## src/rtl/cpu_pkg.sv

```systemverilog
// ============================================================================
// Module  : cpu_pkg
// Brief   : Shared widths and write-back source encoding for the CPU pipeline.
// Revision: 1.0 - initial release
// ============================================================================
`default_nettype none

package cpu_pkg;

    localparam int XLEN = 32;
    localparam int VLEN = 128;
    localparam int RA_W = 5;

    typedef enum logic {
        WB_ALU = 1'b0,
        WB_MEM = 1'b1
    } wb_src_t;

endpackage

`default_nettype wire

```

## src/rtl/mem_wb_stage_if.sv

```systemverilog
// ============================================================================
// Module  : mem_wb_stage_if
// Brief   : MEM->WB pipeline bundle: MEM-side inputs, WB outputs, perf counters.
// Revision: 1.0 - initial release
// ============================================================================
`default_nettype none

interface mem_wb_stage_if #(
    parameter int XLEN = cpu_pkg::XLEN,
    parameter int VLEN = cpu_pkg::VLEN,
    parameter int RA_W = cpu_pkg::RA_W
);

    logic            stall;
    logic            flush;
    logic            in_valid;
    logic            in_vector;
    logic            in_mem_to_reg;
    logic            in_reg_write;
    logic [RA_W-1:0] in_rd;
    logic [VLEN-1:0] in_alu_result;
    logic [VLEN-1:0] mem_readdata;

    logic            wb_valid;
    logic            wb_scalar_we;
    logic            wb_vector_we;
    logic [RA_W-1:0] wb_rd;
    logic [VLEN-1:0] wb_data;
    logic [31:0]     retired_cnt;
    logic [31:0]     stall_cnt;

    modport master (
        output stall, flush, in_valid, in_vector, in_mem_to_reg, in_reg_write,
               in_rd, in_alu_result, mem_readdata,
        input  wb_valid, wb_scalar_we, wb_vector_we, wb_rd, wb_data,
               retired_cnt, stall_cnt
    );

    modport slave (
        input  stall, flush, in_valid, in_vector, in_mem_to_reg, in_reg_write,
               in_rd, in_alu_result, mem_readdata,
        output wb_valid, wb_scalar_we, wb_vector_we, wb_rd, wb_data,
               retired_cnt, stall_cnt
    );

endinterface

`default_nettype wire

```

## src/rtl/event_counter.sv

```systemverilog
// ============================================================================
// Module  : event_counter
// Brief   : Free-running wrapping event counter with enable and async reset.
// Revision: 1.0 - initial release
// ============================================================================
`default_nettype none

module event_counter #(
    parameter int WIDTH = 32
) (
    input  wire logic             clk,
    input  wire logic             reset,
    input  wire logic             en,
    output logic      [WIDTH-1:0] count
);

    localparam logic [WIDTH-1:0] c_one = WIDTH'(1);

    logic [WIDTH-1:0] r_count;

    always_ff @(posedge clk or posedge reset) begin
        if (reset) begin
            r_count <= '0;
        end else if (en) begin
            r_count <= r_count + c_one;
        end
    end

    assign count = r_count;

endmodule

`default_nettype wire

```

## src/rtl/mem_wb_stage.sv

```systemverilog
// ============================================================================
// Module  : mem_wb_stage
// Brief   : MEM/WB pipeline register with combinational load-data bypass.
//           Define MEM_WB_PERF_CNT_EN to build the retire/stall counters.
// Revision: 1.0 - initial release
// ============================================================================
`default_nettype none

module mem_wb_stage #(
    parameter int XLEN = cpu_pkg::XLEN,
    parameter int VLEN = cpu_pkg::VLEN,
    parameter int RA_W = cpu_pkg::RA_W
) (
    input  wire logic     clk,
    input  wire logic     reset,
    mem_wb_stage_if.slave bus
);

    import cpu_pkg::*;

    logic            r_valid;
    logic            r_vector;
    wb_src_t         r_src;
    logic            r_reg_write;
    logic [RA_W-1:0] r_rd;
    logic [VLEN-1:0] r_alu_result;

    logic [VLEN-1:0] w_src_data;
    logic [VLEN-1:0] w_wb_data;

    // Flush and stall both inject a bubble; only a stall is meant to keep
    // the data fields, a flush simply leaves them untouched as well.
    always_ff @(posedge clk or posedge reset) begin
        if (reset) begin
            r_valid      <= 1'b0;
            r_vector     <= 1'b0;
            r_src        <= WB_ALU;
            r_reg_write  <= 1'b0;
            r_rd         <= '0;
            r_alu_result <= '0;
        end else if (bus.flush) begin
            r_valid      <= 1'b0;
        end else if (bus.stall) begin
            r_valid      <= 1'b0;
        end else begin
            r_valid      <= bus.in_valid;
            r_vector     <= bus.in_vector;
            r_src        <= bus.in_mem_to_reg ? WB_MEM : WB_ALU;
            r_reg_write  <= bus.in_reg_write;
            r_rd         <= bus.in_rd;
            r_alu_result <= bus.in_alu_result;
        end
    end

    // Load data arrives during the WB cycle, so it bypasses the register.
    always_comb begin
        w_src_data = (r_src == WB_MEM) ? bus.mem_readdata : r_alu_result;
        w_wb_data  = w_src_data;
        if (!r_vector) begin
            w_wb_data = {{(VLEN-XLEN){1'b0}}, w_src_data[XLEN-1:0]};
        end
    end

    assign bus.wb_valid     = r_valid;
    assign bus.wb_rd        = r_rd;
    assign bus.wb_data      = w_wb_data;
    assign bus.wb_scalar_we = r_valid & r_reg_write & ~r_vector & (r_rd != '0);
    assign bus.wb_vector_we = r_valid & r_reg_write & r_vector;

`ifdef MEM_WB_PERF_CNT_EN
    generate
        if (1'b1) begin : g_perf_cnt
            event_counter #(
                .WIDTH (32)
            ) u_retired_cnt (
                .clk   (clk),
                .reset (reset),
                .en    (r_valid),
                .count (bus.retired_cnt)
            );

            event_counter #(
                .WIDTH (32)
            ) u_stall_cnt (
                .clk   (clk),
                .reset (reset),
                .en    (bus.stall & ~bus.flush),
                .count (bus.stall_cnt)
            );
        end
    endgenerate
`else
    assign bus.retired_cnt = '0;
    assign bus.stall_cnt   = '0;
`endif

endmodule

`default_nettype wire
```

## src/flat_wrapper.sv

```systemverilog
// flat-port wrapper written by rule: the top's interface ports become plain ports
module mem_wb_stage_flat import cpu_pkg::*;
#(
    parameter int XLEN = cpu_pkg::XLEN,
    parameter int VLEN = cpu_pkg::VLEN,
    parameter int RA_W = cpu_pkg::RA_W
)
  (clk, reset, bus_stall, bus_flush, bus_in_valid, bus_in_vector, bus_in_mem_to_reg, bus_in_reg_write, bus_in_rd, bus_in_alu_result, bus_mem_readdata, bus_wb_valid, bus_wb_scalar_we, bus_wb_vector_we, bus_wb_rd, bus_wb_data, bus_retired_cnt, bus_stall_cnt);
  mem_wb_stage_if #(.XLEN(XLEN), .VLEN(VLEN), .RA_W(RA_W)) bus_i ();
  input  wire logic clk;
  input  wire logic reset;
  input wire logic [$bits(bus_i.stall)-1:0] bus_stall;
  input wire logic [$bits(bus_i.flush)-1:0] bus_flush;
  input wire logic [$bits(bus_i.in_valid)-1:0] bus_in_valid;
  input wire logic [$bits(bus_i.in_vector)-1:0] bus_in_vector;
  input wire logic [$bits(bus_i.in_mem_to_reg)-1:0] bus_in_mem_to_reg;
  input wire logic [$bits(bus_i.in_reg_write)-1:0] bus_in_reg_write;
  input wire logic [$bits(bus_i.in_rd)-1:0] bus_in_rd;
  input wire logic [$bits(bus_i.in_alu_result)-1:0] bus_in_alu_result;
  input wire logic [$bits(bus_i.mem_readdata)-1:0] bus_mem_readdata;
  output wire logic [$bits(bus_i.wb_valid)-1:0] bus_wb_valid;
  output wire logic [$bits(bus_i.wb_scalar_we)-1:0] bus_wb_scalar_we;
  output wire logic [$bits(bus_i.wb_vector_we)-1:0] bus_wb_vector_we;
  output wire logic [$bits(bus_i.wb_rd)-1:0] bus_wb_rd;
  output wire logic [$bits(bus_i.wb_data)-1:0] bus_wb_data;
  output wire logic [$bits(bus_i.retired_cnt)-1:0] bus_retired_cnt;
  output wire logic [$bits(bus_i.stall_cnt)-1:0] bus_stall_cnt;
  assign bus_i.stall = bus_stall;
  assign bus_i.flush = bus_flush;
  assign bus_i.in_valid = bus_in_valid;
  assign bus_i.in_vector = bus_in_vector;
  assign bus_i.in_mem_to_reg = bus_in_mem_to_reg;
  assign bus_i.in_reg_write = bus_in_reg_write;
  assign bus_i.in_rd = bus_in_rd;
  assign bus_i.in_alu_result = bus_in_alu_result;
  assign bus_i.mem_readdata = bus_mem_readdata;
  assign bus_wb_valid = bus_i.wb_valid;
  assign bus_wb_scalar_we = bus_i.wb_scalar_we;
  assign bus_wb_vector_we = bus_i.wb_vector_we;
  assign bus_wb_rd = bus_i.wb_rd;
  assign bus_wb_data = bus_i.wb_data;
  assign bus_retired_cnt = bus_i.retired_cnt;
  assign bus_stall_cnt = bus_i.stall_cnt;
  mem_wb_stage #(.XLEN(XLEN), .VLEN(VLEN), .RA_W(RA_W)) u_core (.clk(clk), .reset(reset), .bus(bus_i));
endmodule
```

## config.mk

```make
export PLATFORM = asap7
export DESIGN_NAME = mem_wb_stage_flat
export DESIGN_NICKNAME = d
export VERILOG_FILES = /design/src/rtl/cpu_pkg.sv /design/src/rtl/mem_wb_stage_if.sv /design/src/rtl/event_counter.sv /design/src/rtl/mem_wb_stage.sv /design/src/flat_wrapper.sv
export SDC_FILE = /design/constraint.sdc
export NUM_CORES = 1
export LEC_CHECK = 0
export BUFFER_PORTS_ARGS = -buffer_cell BUFx2_ASAP7_75t_R
export CORE_ASPECT_RATIO = 0.5
export CORE_UTILIZATION = 40
export CORNER = TC
export DETAILED_ROUTE_END_ITERATION = 10
export HOLD_SLACK_MARGIN = 15.0
export PLACE_DENSITY = 0.79
export SLEW_MARGIN = 25
export SYNTH_ARGS = -nofsm -noshare
export SYNTH_HDL_FRONTEND = slang
export SYNTH_SLANG_ARGS = --single-unit
```

## constraint.sdc

```tcl
# times in ps, capacitances in fF
create_clock -name clk -period 528 [get_ports clk]
set_input_delay 52.8 -clock clk [delete_from_list [all_inputs] [get_ports clk]]
set_output_delay 52.8 -clock clk [all_outputs]
set_load 2 [all_outputs]
```

; Word-level counts from Yosys, hierarchy flattened
; Index checks and enable logic that the tools add are counted.
[word_totals]
ff_bits = 137
output_inout_bits = 200
in_bits = 269
[classes]
n_bitwise = 7
mux = 5
n_reduce_logical = 2
[ops]
columns = op, count
row1 = 2-to-1 mux 128 bit, 2
row2 = nonzero test 5 bit, 1
row3 = bitwise AND 1 bit, 4
row4 = 2-to-1 mux 1 bit, 3
row5 = inverter 1 bit, 3
row6 = AND reduction 2 bit, 1

; Longest topological paths before layout
; Gate-level depths: netlist of the first run.
[depth]
depth_word = 3
depth_mapped = 6
depth_no_buf = 3

; Least setup slack after synthesis of the first run
; Ideal clock, no wire load.
[synth_path]
kind = register -> output
start = reg u_core.r_src
end = out bus_wb_data[121]
path_stages_with_launch = 6
required_time_ps = 475.2
path_buffers = 2
slack_ps = 288.9
arrival_time_ps = 186.3
path_cell_list = DFFASRHQNx1 -> INVx2 -> BUFx6f -> BUFx3 -> NOR2x1 -> OA21x2
[synth_between]
elab_chain_cells = 2
[synth_lines]
columns = item, line_no
row1 = from (decl), mem_wb_stage.sv:23  ; wb_src_t r_src;
row2 = from (signal assigned), mem_wb_stage.sv:48  ; r_src <= bus.in_mem_to_reg ? WB_MEM : WB_ALU;
row3 = 2-to-1 mux 128 bit, mem_wb_stage.sv:57  ; w_src_data = (r_src == WB_MEM) ? bus.mem_readdata : r_alu_result;
row4 = 2-to-1 mux 128 bit, mem_wb_stage.sv:59  ; if (!r_vector) begin
row5 = to (decl), flat_wrapper.sv:25  ; output wire logic [$bits(bus_i.wb_data)-1:0] bus_wb_data;
; No other way between the ends.

; Worst setup path after layout of the first run
[layout_path]
start = reg u_core.r_src
end = out bus_wb_data[102]
; Same word-level chain as after synthesis.

==> results.ini, run 1 <==
[synthesis]
synthTopCellsByArea = DFFASRHQNx1 41%, OA21x2 19%, NAND2x1 11%
yosys_warnings = 1
synth-seq-area-share_pct = 41.4
async_flop_share_pct = 100
synthCells = 911
ys_seq_elements = 137
synthDistinctLibCells = 21
ys.flop_type = DFFASRHQNx1
synth_top_area_share_pct = 41.4
synth.avg_cell_area_um2 = 0.138
yosysTopAreaCell = DFFASRHQNx1
syn-cell-area_um2 = 126

[pwr]
powerDensity_nw_per_um2 = 6380
p_int_uw = 783
p_leak_nw = 137
switching_share_pct = 32.5
vdd_drop_max_mv = 3.49
clkPwrFrac_pct = 34.5
p_switching_uw = 377
p_seq_share_pct = 30.6
total_power_mw = 1.16
comb_power_share_pct = 34.9

[final_layout]
fin_util_pct = 58.6
final_cells = 1779
multiInputGateArea_um2 = 59.8
drive_gt1_share_pct = 62.1
diodes = 0
nFillCells = 1499
syn_to_final_growth_pct = 44.9
fin_nets = 1943
seq_area_um2 = 51.9

[timing]
setup_tns_ps = 0
whs_ps = 18.5
grt_setup_unrepaired = false
drv_slew = 0
maxSlewHeadroom_pct = 30.8
setup_viol = 0
period_share_pct = 93.4
worst_slew_pin_slew_ps = 221
period_minus_slack_ps = 493
finalHoldViolCount = 0
max_freq_mhz = 2030
fin_worst_skew_ps = 0

[critical_path]
reg2reg_to = u_core.r_src
crit_family = buffers and inverters
reg2reg_from = u_core.r_src
end_kind = output port
critPathKind = flip-flop to output port
worstPathCellList = INVx8 > BUFx10 > AND2x2 > OA21x2 > BUFx2
cp_slowest_cell = DFFASRHQNx1
r2r_slack_ps = 370
rr_worst_depth = 2
required_ps = 475
critPathLaunchType = flip-flop
worstPathMaxFanout = 99
worst_ep_arrival_time_ps = 441
crit_buf_inv = 3
cpPeakStageDelay_ps = 89

[clock_network]
cts_resized = 0
clkSlewWorstSetupHoldPaths_ps = 13
cts-root-buf = BUFx8
clk_latency_ps = 79
cts_max_path_buffers = 2
cts_tree = done
cts_buffers = 17
cts_sinks = 137
cts_max_level = 4

[die]
ioPinCount = 469
die_w_um = 27.1
row_count = 46
coreArea_um2 = 311
dieArea_um2 = 393
fp.dieH_um = 14.5
start_util_pct = 40.4

[drt]
wl_m2_mm = 1.04
drc = 0
wl_per_cell_um = 2.02
routed_wl_mm = 3.59
viasPerCell = 6.28
wl_m4_um = 275
firstDrtPassIters = 4
drt-initial-drc-count = 206
ant_nets = 0
wl_m3_mm = 1.86
vias = 11200

[place]
dp_hpwl_mm = 2.63
gp_congestion = 0.603
port_buffers = 404
placed_cells = 1485

[run_status]
status = complete, no violations

[min_path]
min_path_type = primary input to flip-flop
whs_endpoint = u_core.bus.wb_rd[2]
hold_depth = 3
worstHoldStart = bus_in_rd[2]

[grt]
grt_max_degree = 109
gr-total-overflow = 0
grt_pass1_vias = 11100
grt_pass1_wl_mm = 5.37
track_usage_pct = 10.6

[run]
cap_violations = 0

## sequential cells by signal (all words and copies together), names as in the netlist
name / flops
u_core.bus.wb_rd: 5
u_core.r_src: 1
u_core.bus.wb_valid: 1
u_core.r_vector: 1
u_core.r_alu_result: 128
u_core.r_reg_write: 1
## layout make-up
type	instances	share of cell area (%)
multi-input cells	628	32.9
flip-flops and latches	137	28.6
repair buffers	677	27.9
tie cells	201	4.83
clock buffers	21	3.28
well taps	92	1.48
clock inverters	11	0.689
inverters	12	0.377
## worst min-delay path, cell delays in order
cell,delay [ps]
BUFx2,15
BUFx2,19
OA21x2,23
## cell usage in the layout, fill, tap and decap left out, types with 2 or more instances in the layout
master	instances
BUFx24	2
INVx5	3
OA21x2	231
BUFx2	665
OAI21x1	32
BUFx6f	3
INVx1	9
NAND2x2	8
BUFx16f	16
BUFx10	5
BUFx3	5
DFFASRHQNx1	137
NAND2x1	161
AND2x2	95
TIEHIx1	137
BUFx8	2
TIELOx1	64
NOR2x1	96
INVx4	6
## through the flow
stage	worst slack [ps]	cell area, um2
2_1_floorplan	105	134
3_3_place_gp	170	155
3_5_place_dp	168	155
4_1_cts	83.7	178
5_1_grt	39.2	182
6_report	34.6	182
## routing by layer
layer  GRT usage, %  part of all wire [%]  vias up
M7                0                     0        -
M6                0                     0        0
M5             7.03                    12        0
M4             3.00                   7.7      433
M3             23.1                    52      809
M2             18.9                    29     5731
M1                -                     -     4194
## what timing repair did
action	CTS	global route
setup buffers	0	0
hold buffers	219	41
endpoints found under the hold margin	137	48
## power groups by stage
stage	combinational (mW)	clock [mW]	sequential (mW)
after floorplan	0.287	0	0.356
after global placement	0.362	0	0.359
after detailed placement	0.366	0	0.360
after CTS	0.395	0.405	0.355
after global routing	0.421	0.417	0.357
final	0.404	0.400	0.355
## worst max path at each step
stage,from,endpoint,slack [ps],cells past startpoint
floorplan,reset,u_core.bus.wb_rd[0],105,1
global placement,u_core.r_src,bus_wb_data[106],170,5
detailed placement,u_core.r_src,bus_wb_data[107],168,5
CTS,u_core.r_src,bus_wb_data[107],84,5
global route,u_core.r_src,bus_wb_data[102],39,5
finish,u_core.r_src,bus_wb_data[102],35,5
## cell usage after synthesis, types with 8 or more instances
cell type and number:
OAI21x1 32, BUFx3 16, NAND2x2 8, OA21x2 231
BUFx6f 28, BUFx2 75, AND2x2 95, NOR2x1 96
NAND2x1 161, DFFASRHQNx1 137, INVx1 11, BUFx4f 8
## cells by family after synthesis
group                  share of synthesized area (%)
flip-flops                                      41.4
buffers and inverters                           10.9
AO/OA/AOI/OAI                                   21.8
other                                         0.0697
AND/OR/NAND/NOR                                 25.8
Power figures use the tool's default switching activity.
==> inputs of run 2 (changes only) <==
--- a/config.mk
+++ b/config.mk
@@ -5,6 +5,7 @@
 export SDC_FILE = /design/constraint.sdc
 export NUM_CORES = 1
 export LEC_CHECK = 0
+export ABC_CLOCK_PERIOD_IN_PS = 528
 export BUFFER_PORTS_ARGS = -buffer_cell BUFx2_ASAP7_75t_R
 export CORE_ASPECT_RATIO = 0.5
 export CORE_UTILIZATION = 40
@@ -12,6 +13,7 @@
 export DETAILED_ROUTE_END_ITERATION = 10
 export HOLD_SLACK_MARGIN = 15.0
 export PLACE_DENSITY = 0.79
+export RECOVER_POWER = 100
 export SLEW_MARGIN = 25
 export SYNTH_ARGS = -nofsm -noshare
 export SYNTH_HDL_FRONTEND = slang
==> run 2 against run 1 <==
The run now ends with capacitance limit, slew limit unresolved. Non-clock buffer count did not move. Clock skew did not move. Critical path depth did not move. Wire length rose by 0.36%. Via count rose by 0.83%. Sequential share of layout area rose by 0.27 points. Die area did not move.
==> results.ini, run 2 (synthesis results as in run 1) <==
[clock_network]
postCtsSetupBuffers = 0
cts_resized = 0
cts_sinks = 137
cts_hold_buf = 219
cts_buffers = 17
cts_max_level = 4
cts_max_path_buffers = 2
clk_latency_ps = 79
cts_tree = done
cts-root-buf = BUFx8
clkSlewWorstSetupHoldPaths_ps = 13

[critical_path]
worstPathMaxFanout = 99
required_ps = 475
critPathKind = flip-flop to output port
worst_ep_arrival_time_ps = 465
critPathLaunchType = flip-flop
reg2reg_from = u_core.r_src
worstPathCellList = INVx8 > BUFx4f > AND2x2 > OA21x2 > BUFx2
cpPeakStageDelay_ps = 92
r2r_slack_ps = 366
cp_slowest_cell = BUFx4f
rr_worst_depth = 2
end_kind = output port
reg2reg_to = u_core.r_src

[pwr]
vdd_drop_max_mv = 3.49
total_power_mw = 1.16
p_leak_nw = 134
powerDensity_nw_per_um2 = 6420

[die]
coreArea_um2 = 311
fp.dieH_um = 14.5
dieArea_um2 = 393
die_w_um = 27.1
ioPinCount = 469
start_util_pct = 40.4
row_count = 46

[drt]
firstDrtPassIters = 4
viasPerCell = 6.33
drc = 0
wl_per_cell_um = 2.03
drt-initial-drc-count = 181
ant_nets = 0
vias = 11300
routed_wl_mm = 3.60

[run_status]
violations = capacitance limit, slew limit
status = complete, but fails checks

[min_path]
hold_depth = 3
min_path_type = primary input to flip-flop
whs_endpoint = u_core.r_alu_result[32]
worstHoldStart = bus_in_alu_result[32]

[timing]
maxSlewHeadroom_pct = -50.0
period_minus_slack_ps = 518
worst_slew_pin_slew_ps = 480
max_freq_mhz = 1930
period_share_pct = 98.1
drv_slew = 222
fin_worst_skew_ps = 0
finalHoldViolCount = 0
grt_setup_unrepaired = false
setup_viol = 0
setup_tns_ps = 0

[final_layout]
drive_gt1_share_pct = 61.6
nFillCells = 1515
final_common_cell = BUFx2
diodes = 0
largest-register = u_core.r_alu_result
mostFrequentLayoutCells = 675 x BUFx2, 231 x OA21x2, 168 x NAND2x1
syn_to_final_growth_pct = 43.5
fin_nets = 1943
largest_reg_flops = 128

[grt]
grt_max_degree = 109
track_usage_pct = 10.6
gr-total-overflow = 0
grt_pass1_vias = 11100
grt_pass1_wl_mm = 5.37

[run]
cap_violations = 1

[place]
gp_congestion = 0.603
dp_hpwl_mm = 2.63
port_buffers = 404

## run 2: worst max-delay path by stage
| stage | depth (start not counted) | slack [ps] | endpoint | from |
|---|---|---|---|---|
| 5_1_grt | 5 | 27 | bus_wb_data[33] | u_core.r_src |
| 3_5_place_dp | 5 | 168 | bus_wb_data[107] | u_core.r_src |
| 6_report | 5 | 10 | bus_wb_data[102] | u_core.r_src |
| 3_3_place_gp | 5 | 170 | bus_wb_data[106] | u_core.r_src |
| 2_1_floorplan | 1 | 105 | u_core.bus.wb_rd[0] | reset |
| 4_1_cts | 5 | 84 | bus_wb_data[107] | u_core.r_src |
## run 2: cell type report
type / instances / area [um2] / area share, %
tie: 201 / 8.79 / 4.88
sequential: 137 / 51.9 / 28.8
tap: 92 / 2.68 / 1.49
timing repair buffer: 677 / 49.5 / 27.5
inverter: 12 / 0.642 / 0.356
clock buffer: 21 / 5.96 / 3.31
clock inverter: 11 / 1.25 / 0.696
multi-input combinational: 628 / 59.4 / 33.0
## run 2: power by group
group          internal [mW]  switching [mW]  total, mW
Combinational          0.216           0.186      0.402
Clock                  0.248           0.152      0.400
Sequential             0.318          0.0377      0.355
Total                  0.782           0.376       1.16
## run 2: stage by stage
step	instances	instance area [um2]	hold WS (ps)	utilization (%)	setup WS, ps
global placement	1485	155	71.0	49.9	170
CTS	1736	178	15.0	57.3	83.7
floorplan	1110	134	57.6	-	105
detailed placement	1485	155	71.6	49.9	168
finish	1779	180	18.3	58.0	9.80
global route	1779	180	15.1	58.0	27.3
## run 2: routing by layer
metal	share of wire (%)	wire [um]	track usage, %	vias up
M1	-	-	-	4194
M2	29	1060	18.9	5820
M3	52	1860	23.1	810
M4	7.5	269	3.00	436
M5	12	417	7.03	0
M6	0	0	0	0
M7	0	0	0	-
## run 2: worst max-delay path: cells and delay by family (launching register included)
kind,cells,cell delay (ps)
AO/OA/AOI/OAI,1,24
buffers and inverters,3,162
flip-flops,1,89
AND/OR/NAND/NOR,1,46
